`src/rtl/ex_md_stage_pkg.sv`:
```
// ex_md_stage_pkg: shared op codes, widths, MD FSM states and MD op-class decode
package ex_md_stage_pkg;
  localparam int DEF_XLEN = 32;
  localparam int DEF_OPW = 5;
  localparam logic [4:0] OP_ADD = 5'd0;
  localparam logic [4:0] OP_SUB = 5'd1;
  localparam logic [4:0] OP_AND = 5'd2;
  localparam logic [4:0] OP_OR = 5'd3;
  localparam logic [4:0] OP_XOR = 5'd4;
  localparam logic [4:0] OP_SLL = 5'd5;
  localparam logic [4:0] OP_SRL = 5'd6;
  localparam logic [4:0] OP_SRA = 5'd7;
  localparam logic [4:0] OP_SLT = 5'd8;
  localparam logic [4:0] OP_SLTU = 5'd9;
  localparam logic [4:0] OP_MUL = 5'd16;
  localparam logic [4:0] OP_MULH = 5'd17;
  localparam logic [4:0] OP_MULHU = 5'd18;
  localparam logic [4:0] OP_DIV = 5'd20;
  localparam logic [4:0] OP_DIVU = 5'd21;
  localparam logic [4:0] OP_REM = 5'd22;
  localparam logic [4:0] OP_REMU = 5'd23;
  typedef enum logic {IDLE, RUN} md_state_e;
  function automatic logic is_md(input logic [DEF_OPW-1:0] op);
    return op == OP_MUL || op == OP_MULH || op == OP_MULHU || (op >= OP_DIV && op <= OP_REMU);
  endfunction
endpackage

```
`src/rtl/ex_md_stage_md_iter_unit.sv`:
```
// md_iter_unit: 1-bit/cycle shift-add multiplier and restoring divider on magnitudes
module md_iter_unit
  import ex_md_stage_pkg::*;
#(
  parameter int XLEN = DEF_XLEN,
  parameter int OPW = DEF_OPW
) (
  input  logic            clock,
  input  logic            reset,
  input  logic            start,
  input  logic            flush,
  input  logic [OPW-1:0]  op,
  input  logic [XLEN-1:0] a,
  input  logic [XLEN-1:0] b,
  output logic            busy,
  output logic            done,
  output logic [XLEN-1:0] result
);
  localparam int CW = $clog2(XLEN);
  md_state_e state;
  logic [CW-1:0] cnt;
  logic [OPW-1:0] op_q;
  logic [XLEN-1:0] hi, lo, mag, a_q, hi_n, lo_n, ma, mb, q, r;
  logic neg, dz, sa, sb, dv, div_q, sgn;
  logic [XLEN:0] sum, sh, diff;
  logic [2*XLEN-1:0] prod;
  assign dv = op[2];
  assign sgn = op == OP_MUL || op == OP_MULH || op == OP_DIV || op == OP_REM;
  assign sa = sgn && a[XLEN-1];
  assign sb = sgn && b[XLEN-1];
  assign ma = sa ? -a : a;
  assign mb = sb ? -b : b;
  assign div_q = op_q[2];
  // hi/lo hold {product hi, multiplier} when multiplying, {remainder, quotient} when dividing
  assign sum = {1'b0, hi} + (lo[0] ? {1'b0, mag} : '0);
  assign sh = {hi, lo[XLEN-1]};
  assign diff = sh - {1'b0, mag};
  assign hi_n = div_q ? (diff[XLEN] ? sh[XLEN-1:0] : diff[XLEN-1:0]) : sum[XLEN:1];
  assign lo_n = div_q ? {lo[XLEN-2:0], ~diff[XLEN]} : {sum[0], lo[XLEN-1:1]};
  assign prod = neg ? -{hi_n, lo_n} : {hi_n, lo_n};
  assign q = neg ? -lo_n : lo_n;
  assign r = neg ? -hi_n : hi_n;
  assign result = op_q == OP_MUL ? prod[XLEN-1:0] :
                  !div_q ? prod[2*XLEN-1:XLEN] :
                  op_q[1] ? (dz ? a_q : r) : (dz ? '1 : q);
  assign busy = state == RUN;
  assign done = busy && cnt == CW'(XLEN - 1);
  always_ff @(posedge clock or negedge reset) begin
    if (!reset) begin
      state <= IDLE;
      cnt <= '0;
      op_q <= '0;
      hi <= '0;
      lo <= '0;
      mag <= '0;
      a_q <= '0;
      neg <= 1'b0;
      dz <= 1'b0;
    end else if (flush) begin
      state <= IDLE;
      cnt <= '0;
    end else if (state == IDLE) begin
      if (start) begin
        state <= RUN;
        cnt <= '0;
        op_q <= op;
        hi <= '0;
        lo <= dv ? ma : mb;
        mag <= dv ? mb : ma;
        a_q <= a;
        neg <= op == OP_REM ? sa : sa ^ sb;
        dz <= dv && b == '0;
      end
    end else begin
      hi <= hi_n;
      lo <= lo_n;
      cnt <= cnt + 1'b1;
      if (done) state <= IDLE;
    end
  end
endmodule

```
`src/rtl/ex_md_stage.sv`:
```
// ex_md_stage: execute stage (ALU + iterative RV32M engine) with EX/MEM pipeline latch
module ex_md_stage
  import ex_md_stage_pkg::*;
#(
  parameter int XLEN = DEF_XLEN,
  parameter int OPW = DEF_OPW
) (
  input  logic            clock,
  input  logic            reset,
  input  logic            id_valid,
  input  logic [OPW-1:0]  alu_op,
  input  logic [XLEN-1:0] operand_a,
  input  logic [XLEN-1:0] operand_b,
  input  logic [XLEN-1:0] rdata2,
  input  logic [1:0]      wb_ctl,
  input  logic [2:0]      m_ctl,
  input  logic [4:0]      write_reg,
  input  logic            flush,
  output logic            stall_out,
  output logic            ex_valid,
  output logic [1:0]      wb_ctlout,
  output logic            branch,
  output logic            memread,
  output logic            memwrite,
  output logic            zero,
  output logic [XLEN-1:0] alu_result,
  output logic [XLEN-1:0] rdata2out,
  output logic [4:0]      five_bit_muxout
);
  logic md, busy, done, go, start;
  logic [4:0] sh;
  logic [XLEN-1:0] alu, md_res, res, h_rd2;
  logic [1:0] h_wb;
  logic [2:0] h_m;
  logic [4:0] h_wr;
  assign md = is_md(alu_op);
  assign go = !busy && id_valid && !md;
  assign start = !busy && id_valid && md && !flush;
  assign stall_out = (!busy && id_valid && md) || (busy && !done);
  assign sh = operand_b[4:0];
  assign res = done ? md_res : alu;
  always_comb begin
    alu = '0;
    case (alu_op)
      OP_ADD:  alu = operand_a + operand_b;
      OP_SUB:  alu = operand_a - operand_b;
      OP_AND:  alu = operand_a & operand_b;
      OP_OR:   alu = operand_a | operand_b;
      OP_XOR:  alu = operand_a ^ operand_b;
      OP_SLL:  alu = operand_a << sh;
      OP_SRL:  alu = operand_a >> sh;
      OP_SRA:  alu = $signed(operand_a) >>> sh;
      OP_SLT:  alu = XLEN'($signed(operand_a) < $signed(operand_b));
      OP_SLTU: alu = XLEN'(operand_a < operand_b);
      default: alu = '0;
    endcase
  end
  md_iter_unit #(.XLEN(XLEN), .OPW(OPW)) u_md (
    .clock(clock), .reset(reset), .start(start), .flush(flush), .op(alu_op),
    .a(operand_a), .b(operand_b), .busy(busy), .done(done), .result(md_res)
  );
  // controls of the MD instruction are parked here while upstream moves on at the final edge
  always_ff @(posedge clock or negedge reset) begin
    if (!reset) begin
      h_wb <= '0;
      h_m <= '0;
      h_wr <= '0;
      h_rd2 <= '0;
    end else if (start) begin
      h_wb <= wb_ctl;
      h_m <= m_ctl;
      h_wr <= write_reg;
      h_rd2 <= rdata2;
    end
  end
  always_ff @(posedge clock or negedge reset) begin
    if (!reset) begin
      ex_valid <= 1'b0;
      wb_ctlout <= '0;
      {branch, memread, memwrite} <= 3'b0;
      zero <= 1'b0;
      alu_result <= '0;
      rdata2out <= '0;
      five_bit_muxout <= '0;
    end else if (flush || !(done || go)) begin
      ex_valid <= 1'b0;
      wb_ctlout <= '0;
      {branch, memread, memwrite} <= 3'b0;
    end else begin
      ex_valid <= 1'b1;
      wb_ctlout <= done ? h_wb : wb_ctl;
      {branch, memread, memwrite} <= done ? h_m : m_ctl;
      alu_result <= res;
      zero <= res == '0;
      rdata2out <= done ? h_rd2 : rdata2;
      five_bit_muxout <= done ? h_wr : write_reg;
    end
  end
endmodule

```
`config.mk`:
```
export PLATFORM = asap7
export DESIGN_NAME = ex_md_stage
export DESIGN_NICKNAME = d
export VERILOG_FILES = /design/src/rtl/ex_md_stage_pkg.sv /design/src/rtl/ex_md_stage_md_iter_unit.sv /design/src/rtl/ex_md_stage.sv
export SDC_FILE = /design/constraint.sdc
export NUM_CORES = 2
export LEC_CHECK = 0
export ABC_AREA = 1
export BUFFER_PORTS_ARGS = -buffer_cell BUFx2_ASAP7_75t_R
export CELL_PAD_IN_SITES_DETAIL_PLACEMENT = 0
export CELL_PAD_IN_SITES_GLOBAL_PLACEMENT = 1
export CORE_MARGIN = 2
export CORE_UTILIZATION = 54
export CORNER = BC
export CTS_BUF_LIST = BUFx2_ASAP7_75t_R
export DETAILED_ROUTE_END_ITERATION = 8
export PLACE_DENSITY_LB_ADDON = 0.1
export SLEW_MARGIN = 20
export SYNTH_ARGS = -nofsm -noshare
export SYNTH_HDL_FRONTEND = slang
export SYNTH_SLANG_ARGS = --single-unit
```
`constraint.sdc`:
```
# times in ps, capacitances in fF
create_clock -name clock -period 1430 [get_ports clock]
set_clock_uncertainty 5 [all_clocks]
set_input_delay 214.5 -clock clock [delete_from_list [all_inputs] [get_ports clock]]
set_output_delay 214.5 -clock clock [all_outputs]
set_load 0.5 [all_outputs]
```
==> flow_summary.html <==
<table>
<tr><th>Metric</th><th>Value</th></tr>
<tr><th colspan="2">Worst setup path</th></tr>
<tr><td>Kind of launch point of the worst setup path</td><td>flop</td></tr>
<tr><td>Register-to-register path setup slack</td><td>between 600 and 700 ps</td></tr>
<tr><td>Required time of the worst setup path</td><td>around 1500 ps</td></tr>
<tr><td>Worst r2r src</td><td>u_md.op_q[2]$_DFFE_PN0P_</td></tr>
<tr><td>Type of the setup path with the least slack</td><td>flop to flop</td></tr>
<tr><td>Element type at the critical path end</td><td>flop</td></tr>
<tr><td>R2r endpoint</td><td>zero$_DFFE_PN0N_</td></tr>
<tr><td>Signal arrival time at the worst endpoint</td><td>820 ps</td></tr>
<tr><td>Reg2Reg Depth</td><td>21</td></tr>
<tr><td>Critical Path Fanout Max</td><td>between 90 and 100</td></tr>
<tr><th colspan="2">Routing</th></tr>
<tr><td>WL/cell</td><td>3.24 um</td></tr>
<tr><td>Count of routing violations after the opening detailed-route iteration</td><td>approximately 1100</td></tr>
<tr><td>DRC</td><td>0</td></tr>
<tr><td>1st-pass router iterations</td><td>4</td></tr>
<tr><td>Detailed Route WL</td><td>17800 um</td></tr>
<tr><td>Drt via density</td><td>8.52</td></tr>
<tr><td>ANT nets after route</td><td>0</td></tr>
<tr><td>Routed via count</td><td>between 40000 and 50000</td></tr>
<tr><th colspan="2">Timing</th></tr>
<tr><td>Total negative setup slack</td><td>0 ps</td></tr>
<tr><td>Slew at the pin with the worst max-slew slack</td><td>292 ps</td></tr>
<tr><td>Final setup violation count</td><td>0</td></tr>
<tr><td>Final worst path period share</td><td>0.523</td></tr>
<tr><td>Minimum clock period after layout</td><td>about 750 ps</td></tr>
<tr><td>Slew Limit Headroom</td><td>0.0884</td></tr>
<tr><td>Slew Viols, Final</td><td>0</td></tr>
<tr><td>Hold Vio Cnt, Final</td><td>0</td></tr>
<tr><td>Achievable Freq</td><td>around 1300 MHz</td></tr>
<tr><td>Setup repair after global routing missed its margin</td><td>no</td></tr>
<tr><td>Final Hold Slack</td><td>roughly 37 ps</td></tr>
<tr><td>Worst-case setup margin in the final layout</td><td>just under 700 ps</td></tr>
<tr><th colspan="2">Placed design</th></tr>
<tr><td>Placed cell count</td><td>5398</td></tr>
<tr><td>Count of input and output buffers</td><td>191</td></tr>
<tr><td>Worst-case setup slack after placement</td><td>642 ps</td></tr>
<tr><td>GP Congestion</td><td>~0.67</td></tr>
<tr><td>DP HPWL</td><td>14100 um</td></tr>
<tr><th colspan="2">Finish</th></tr>
<tr><td>Share of layout cells above drive strength 1</td><td>0.228</td></tr>
<tr><td>Count of antenna diodes in the layout</td><td>0</td></tr>
<tr><td>Area growth from synthesis to layout</td><td>3.77%</td></tr>
<tr><td>Final cell count without fillers</td><td>between 5000 and 6000</td></tr>
<tr><td>Post-layout net count</td><td>about 5300</td></tr>
<tr><th colspan="2">Power</th></tr>
<tr><td>Max VDD drop</td><td>between 2 and 2.5 mV</td></tr>
<tr><td>Pwr Density</td><td>about 4700 mW/mm2</td></tr>
<tr><td>Leakage power</td><td>about 330 nW</td></tr>
<tr><td>Total power</td><td>2.61 mW</td></tr>
<tr><th colspan="2">Floorplan</th></tr>
<tr><td>Initial core utilization</td><td>0.547</td></tr>
<tr><td>Ports</td><td>approximately 190</td></tr>
<tr><td>Area of the core region</td><td>a little under 0.001 mm2</td></tr>
<tr><td>Vertical extent of the die</td><td>roughly 36 um</td></tr>
<tr><td>Placement Rows</td><td>116</td></tr>
<tr><td>DIE WIDTH</td><td>between 30 and 40 um</td></tr>
<tr><td>DIE AREA</td><td>about 0.0013 mm2</td></tr>
<tr><th colspan="2">Clock network</th></tr>
<tr><td>Clock tree from TritonCTS</td><td>built</td></tr>
<tr><td>Clock network latency to the later pin of the worst-skew pair</td><td>about 86 ps</td></tr>
<tr><td>Worst-path clk slew</td><td>slightly above 20 ps</td></tr>
<tr><td>H-tree levels</td><td>2</td></tr>
<tr><td>Post-cts gate resize count</td><td>0</td></tr>
<tr><td>Post CTS Setup Buffer Count</td><td>0</td></tr>
<tr><td>Largest buffer count on any clock path</td><td>3</td></tr>
<tr><td>Number of clock buffers inserted by TritonCTS</td><td>slightly below 50</td></tr>
<tr><td>Clock root buffer</td><td>BUFx2_ASAP7_75t_R</td></tr>
<tr><td>Clock net sink count</td><td>approximately 260</td></tr>
<tr><td>Count of hold buffers inserted by post-cts repair</td><td>0</td></tr>
<tr><th colspan="2">Logic synthesis</th></tr>
<tr><td>Part of the Yosys area used for sequential elements</td><td>0.182</td></tr>
<tr><td>Top cells by area in the synthesized netlist</td><td>DFFASRHQNx1_ASAP7_75t_R, NOR2x1_ASAP7_75t_R, AO21x1_ASAP7_75t_R</td></tr>
<tr><td>Share of async-settable or async-resettable flops after synthesis</td><td>1.00</td></tr>
<tr><td>Main flop type after synthesis</td><td>DFFASRHQNx1_ASAP7_75t_R</td></tr>
<tr><td>Dominant combinational cell family by area after synthesis</td><td>compound AO/OA/AOI/OAI gates</td></tr>
<tr><td>Share of synthesized cell area in full adder, half adder and majority cells</td><td>0.00446</td></tr>
<tr><td>Instance count of the mapped netlist</td><td>4925</td></tr>
<tr><td>Compound-Gate Fraction of Synth Area</td><td>0.356</td></tr>
<tr><td>Yosys warning count</td><td>1</td></tr>
<tr><td>Most common library cells after synthesis</td><td>NOR2x1_ASAP7_75t_R, AO21x1_ASAP7_75t_R, INVx1_ASAP7_75t_R, NAND2x1_ASAP7_75t_R, AOI21x1_ASAP7_75t_R</td></tr>
<tr><td>Most numerous cell in the Yosys netlist</td><td>NOR2x1_ASAP7_75t_R</td></tr>
<tr><td>Total of flip-flops plus latches after synthesis</td><td>about 260</td></tr>
<tr><td>Area of the mapped netlist</td><td>between 500 and 600 um2</td></tr>
<tr><td>Simple logic cell fraction of the synthesized area</td><td>0.295</td></tr>
<tr><td>Yosys top cell area share</td><td>0.182</td></tr>
<tr><td>Post-synthesis share of cell area spent on xor and xnor gates</td><td>0.0726</td></tr>
<tr><td>Cell type with the highest aggregate area in the netlist</td><td>DFFASRHQNx1_ASAP7_75t_R</td></tr>
<tr><td>Number of distinct library cell variants in the gate-level netlist after synthesis</td><td>47</td></tr>
<tr><td>Post-synthesis area per instance</td><td>approximately 0.11 um2</td></tr>
<tr><th colspan="2">Outcome</th></tr>
<tr><td>Outcome</td><td>complete, no violations</td></tr>
<tr><th colspan="2">GRT</th></tr>
<tr><td>Largest net degree at the start of global routing</td><td>between 100 and 150</td></tr>
<tr><td>All-layer global routing usage</td><td>0.161</td></tr>
<tr><td>Wire length of the first global-routing pass</td><td>roughly 25000 um</td></tr>
<tr><td>Number of global-route vias before repair</td><td>slightly below 40000</td></tr>
<tr><td>Overflow after GRT</td><td>0</td></tr>
<tr><th colspan="2">Hold path</th></tr>
<tr><td>Terminating pin of the worst hold path</td><td>u_md.op_q[3]$_DFFE_PN0P_</td></tr>
<tr><td>Path type of the worst min-delay path</td><td>flop to flop</td></tr>
<tr><td>Cell depth of the worst hold path</td><td>1</td></tr>
<tr><td>Startpoint of the most critical hold path</td><td>u_md.op_q[3]$_DFFE_PN0P_</td></tr>
<tr><th colspan="2">Flow run</th></tr>
<tr><td>Max-capacitance violation count</td><td>0</td></tr>
</table>
[cell families after synthesis]
logic type / after synthesis
AO/OA/AOI/OAI: 1796
XOR/XNOR: 244
AND/OR/NAND/NOR: 1734
buffers and inverters: 876
other: 1
adder cells (fa/ha/maj): 15
flip-flops: 259
[layout by cell type (no fill, tap or decap), types with 25 or more instances in the layout]
cell	instances
AO21x1_ASAP7_75t_R	645
NAND2x1_ASAP7_75t_R	449
AND2x2_ASAP7_75t_R	318
DFFASRHQNx1_ASAP7_75t_R	259
INVx2_ASAP7_75t_R	36
AO22x1_ASAP7_75t_R	38
AO221x1_ASAP7_75t_R	60
OAI21x1_ASAP7_75t_R	315
XOR2x2_ASAP7_75t_R	196
AND3x1_ASAP7_75t_R	107
NAND3x1_ASAP7_75t_R	50
AOI22x1_ASAP7_75t_R	25
OA21x2_ASAP7_75t_R	195
NOR2x1_ASAP7_75t_R	676
BUFx2_ASAP7_75t_R	255
INVx1_ASAP7_75t_R	555
TIEHIx1_ASAP7_75t_R	259
AOI21x1_ASAP7_75t_R	438
OA211x2_ASAP7_75t_R	33
XNOR2x2_ASAP7_75t_R	43
[worst max-delay path, cell delays in order, from the launching register on]
cell	delay [ps]
DFFASRHQNx1_ASAP7_75t_R	44
BUFx6f_ASAP7_75t_R	36
INVx3_ASAP7_75t_R	84
BUFx3_ASAP7_75t_R	71
OR2x2_ASAP7_75t_R	30
OA21x2_ASAP7_75t_R	21
INVx1_ASAP7_75t_R	12
OR4x1_ASAP7_75t_R	28
OR5x1_ASAP7_75t_R	32
AOI21x1_ASAP7_75t_R	24
NAND3x1_ASAP7_75t_R	11
OAI21x1_ASAP7_75t_R	88
INVx2_ASAP7_75t_R	48
AO21x1_ASAP7_75t_R	29
OAI21x1_ASAP7_75t_R	12
AOI21x1_ASAP7_75t_R	13
OAI21x1_ASAP7_75t_R	24
NOR3x1_ASAP7_75t_R	20
NAND3x1_ASAP7_75t_R	20
NOR2x1_ASAP7_75t_R	14
NAND2x1_ASAP7_75t_R	13
OAI21x1_ASAP7_75t_R	7
[metrics by stage]
step / utilization / area (um2)
global route: 0.567 / 560
floorplan: - / 551
detailed placement: 0.561 / 554
CTS: 0.567 / 560
global placement: 0.561 / 554
finish: 0.567 / 560
[per-layer routing]
metal / up-vias / wire length (um) / GRT usage
M7: - / 0 / 0
M6: 0 / 0 / 0
M5: 2 / 560 / 0.0318
M4: 325 / 2850 / 0.0683
M3: 3967 / 8080 / 0.305
M2: 25900 / 6290 / 0.382
M1: 16500 / - / -
[registers in the layout, indices dropped and copies added, names as in the netlist, 2 cells and up]
name and cells:
alu_result 32, h_rd2 32, rdata2out 32, u_md.a_q 32, u_md.hi 32, u_md.lo 32, u_md.mag 32, five_bit_muxout 5
h_wr 5, u_md.cnt 5, u_md.op_q 5, h_m 3, h_wb 2, wb_ctlout 2
[report_power, final]
group          internal, mW  switching (mW)  leakage, nW
Clock                0.0656           0.120         3.72
Combinational         0.776            1.22          296
Sequential            0.326          0.0971         29.2
Total                  1.17            1.44          329
[cell type report]
type / count / area [um2]
Clock buffer: 65 / 4.74
Timing Repair Buffer: 221 / 16.9
Tie cell: 259 / 11.3
Multi-Input combinational cell: 3789 / 393
Inverter: 579 / 25.7
Tap cell: 291 / 8.49
Clock inverter: 22 / 1.65
Fill cell: 6097 / 427
Sequential cell: 259 / 98.2
[worst max path at each step]
stage                     cells past startpoint                     start                      end  slack [ps]
after global placement                       20              operand_b[2]  u_md.lo[24]$_DFFE_PN0P_         650
after floorplan                              32              operand_b[0]         zero$_DFFE_PN0N_         711
after CTS                                    21  u_md.op_q[2]$_DFFE_PN0P_         zero$_DFFE_PN0N_         698
final                                        21  u_md.op_q[2]$_DFFE_PN0P_         zero$_DFFE_PN0N_         682
after global routing                         22  u_md.op_q[2]$_DFFE_PN0P_         zero$_DFFE_PN0N_         664
after detailed placement                     20              operand_b[2]  u_md.lo[24]$_DFFE_PN0P_         642
Note: power is estimated with default switching activity, not from simulation.
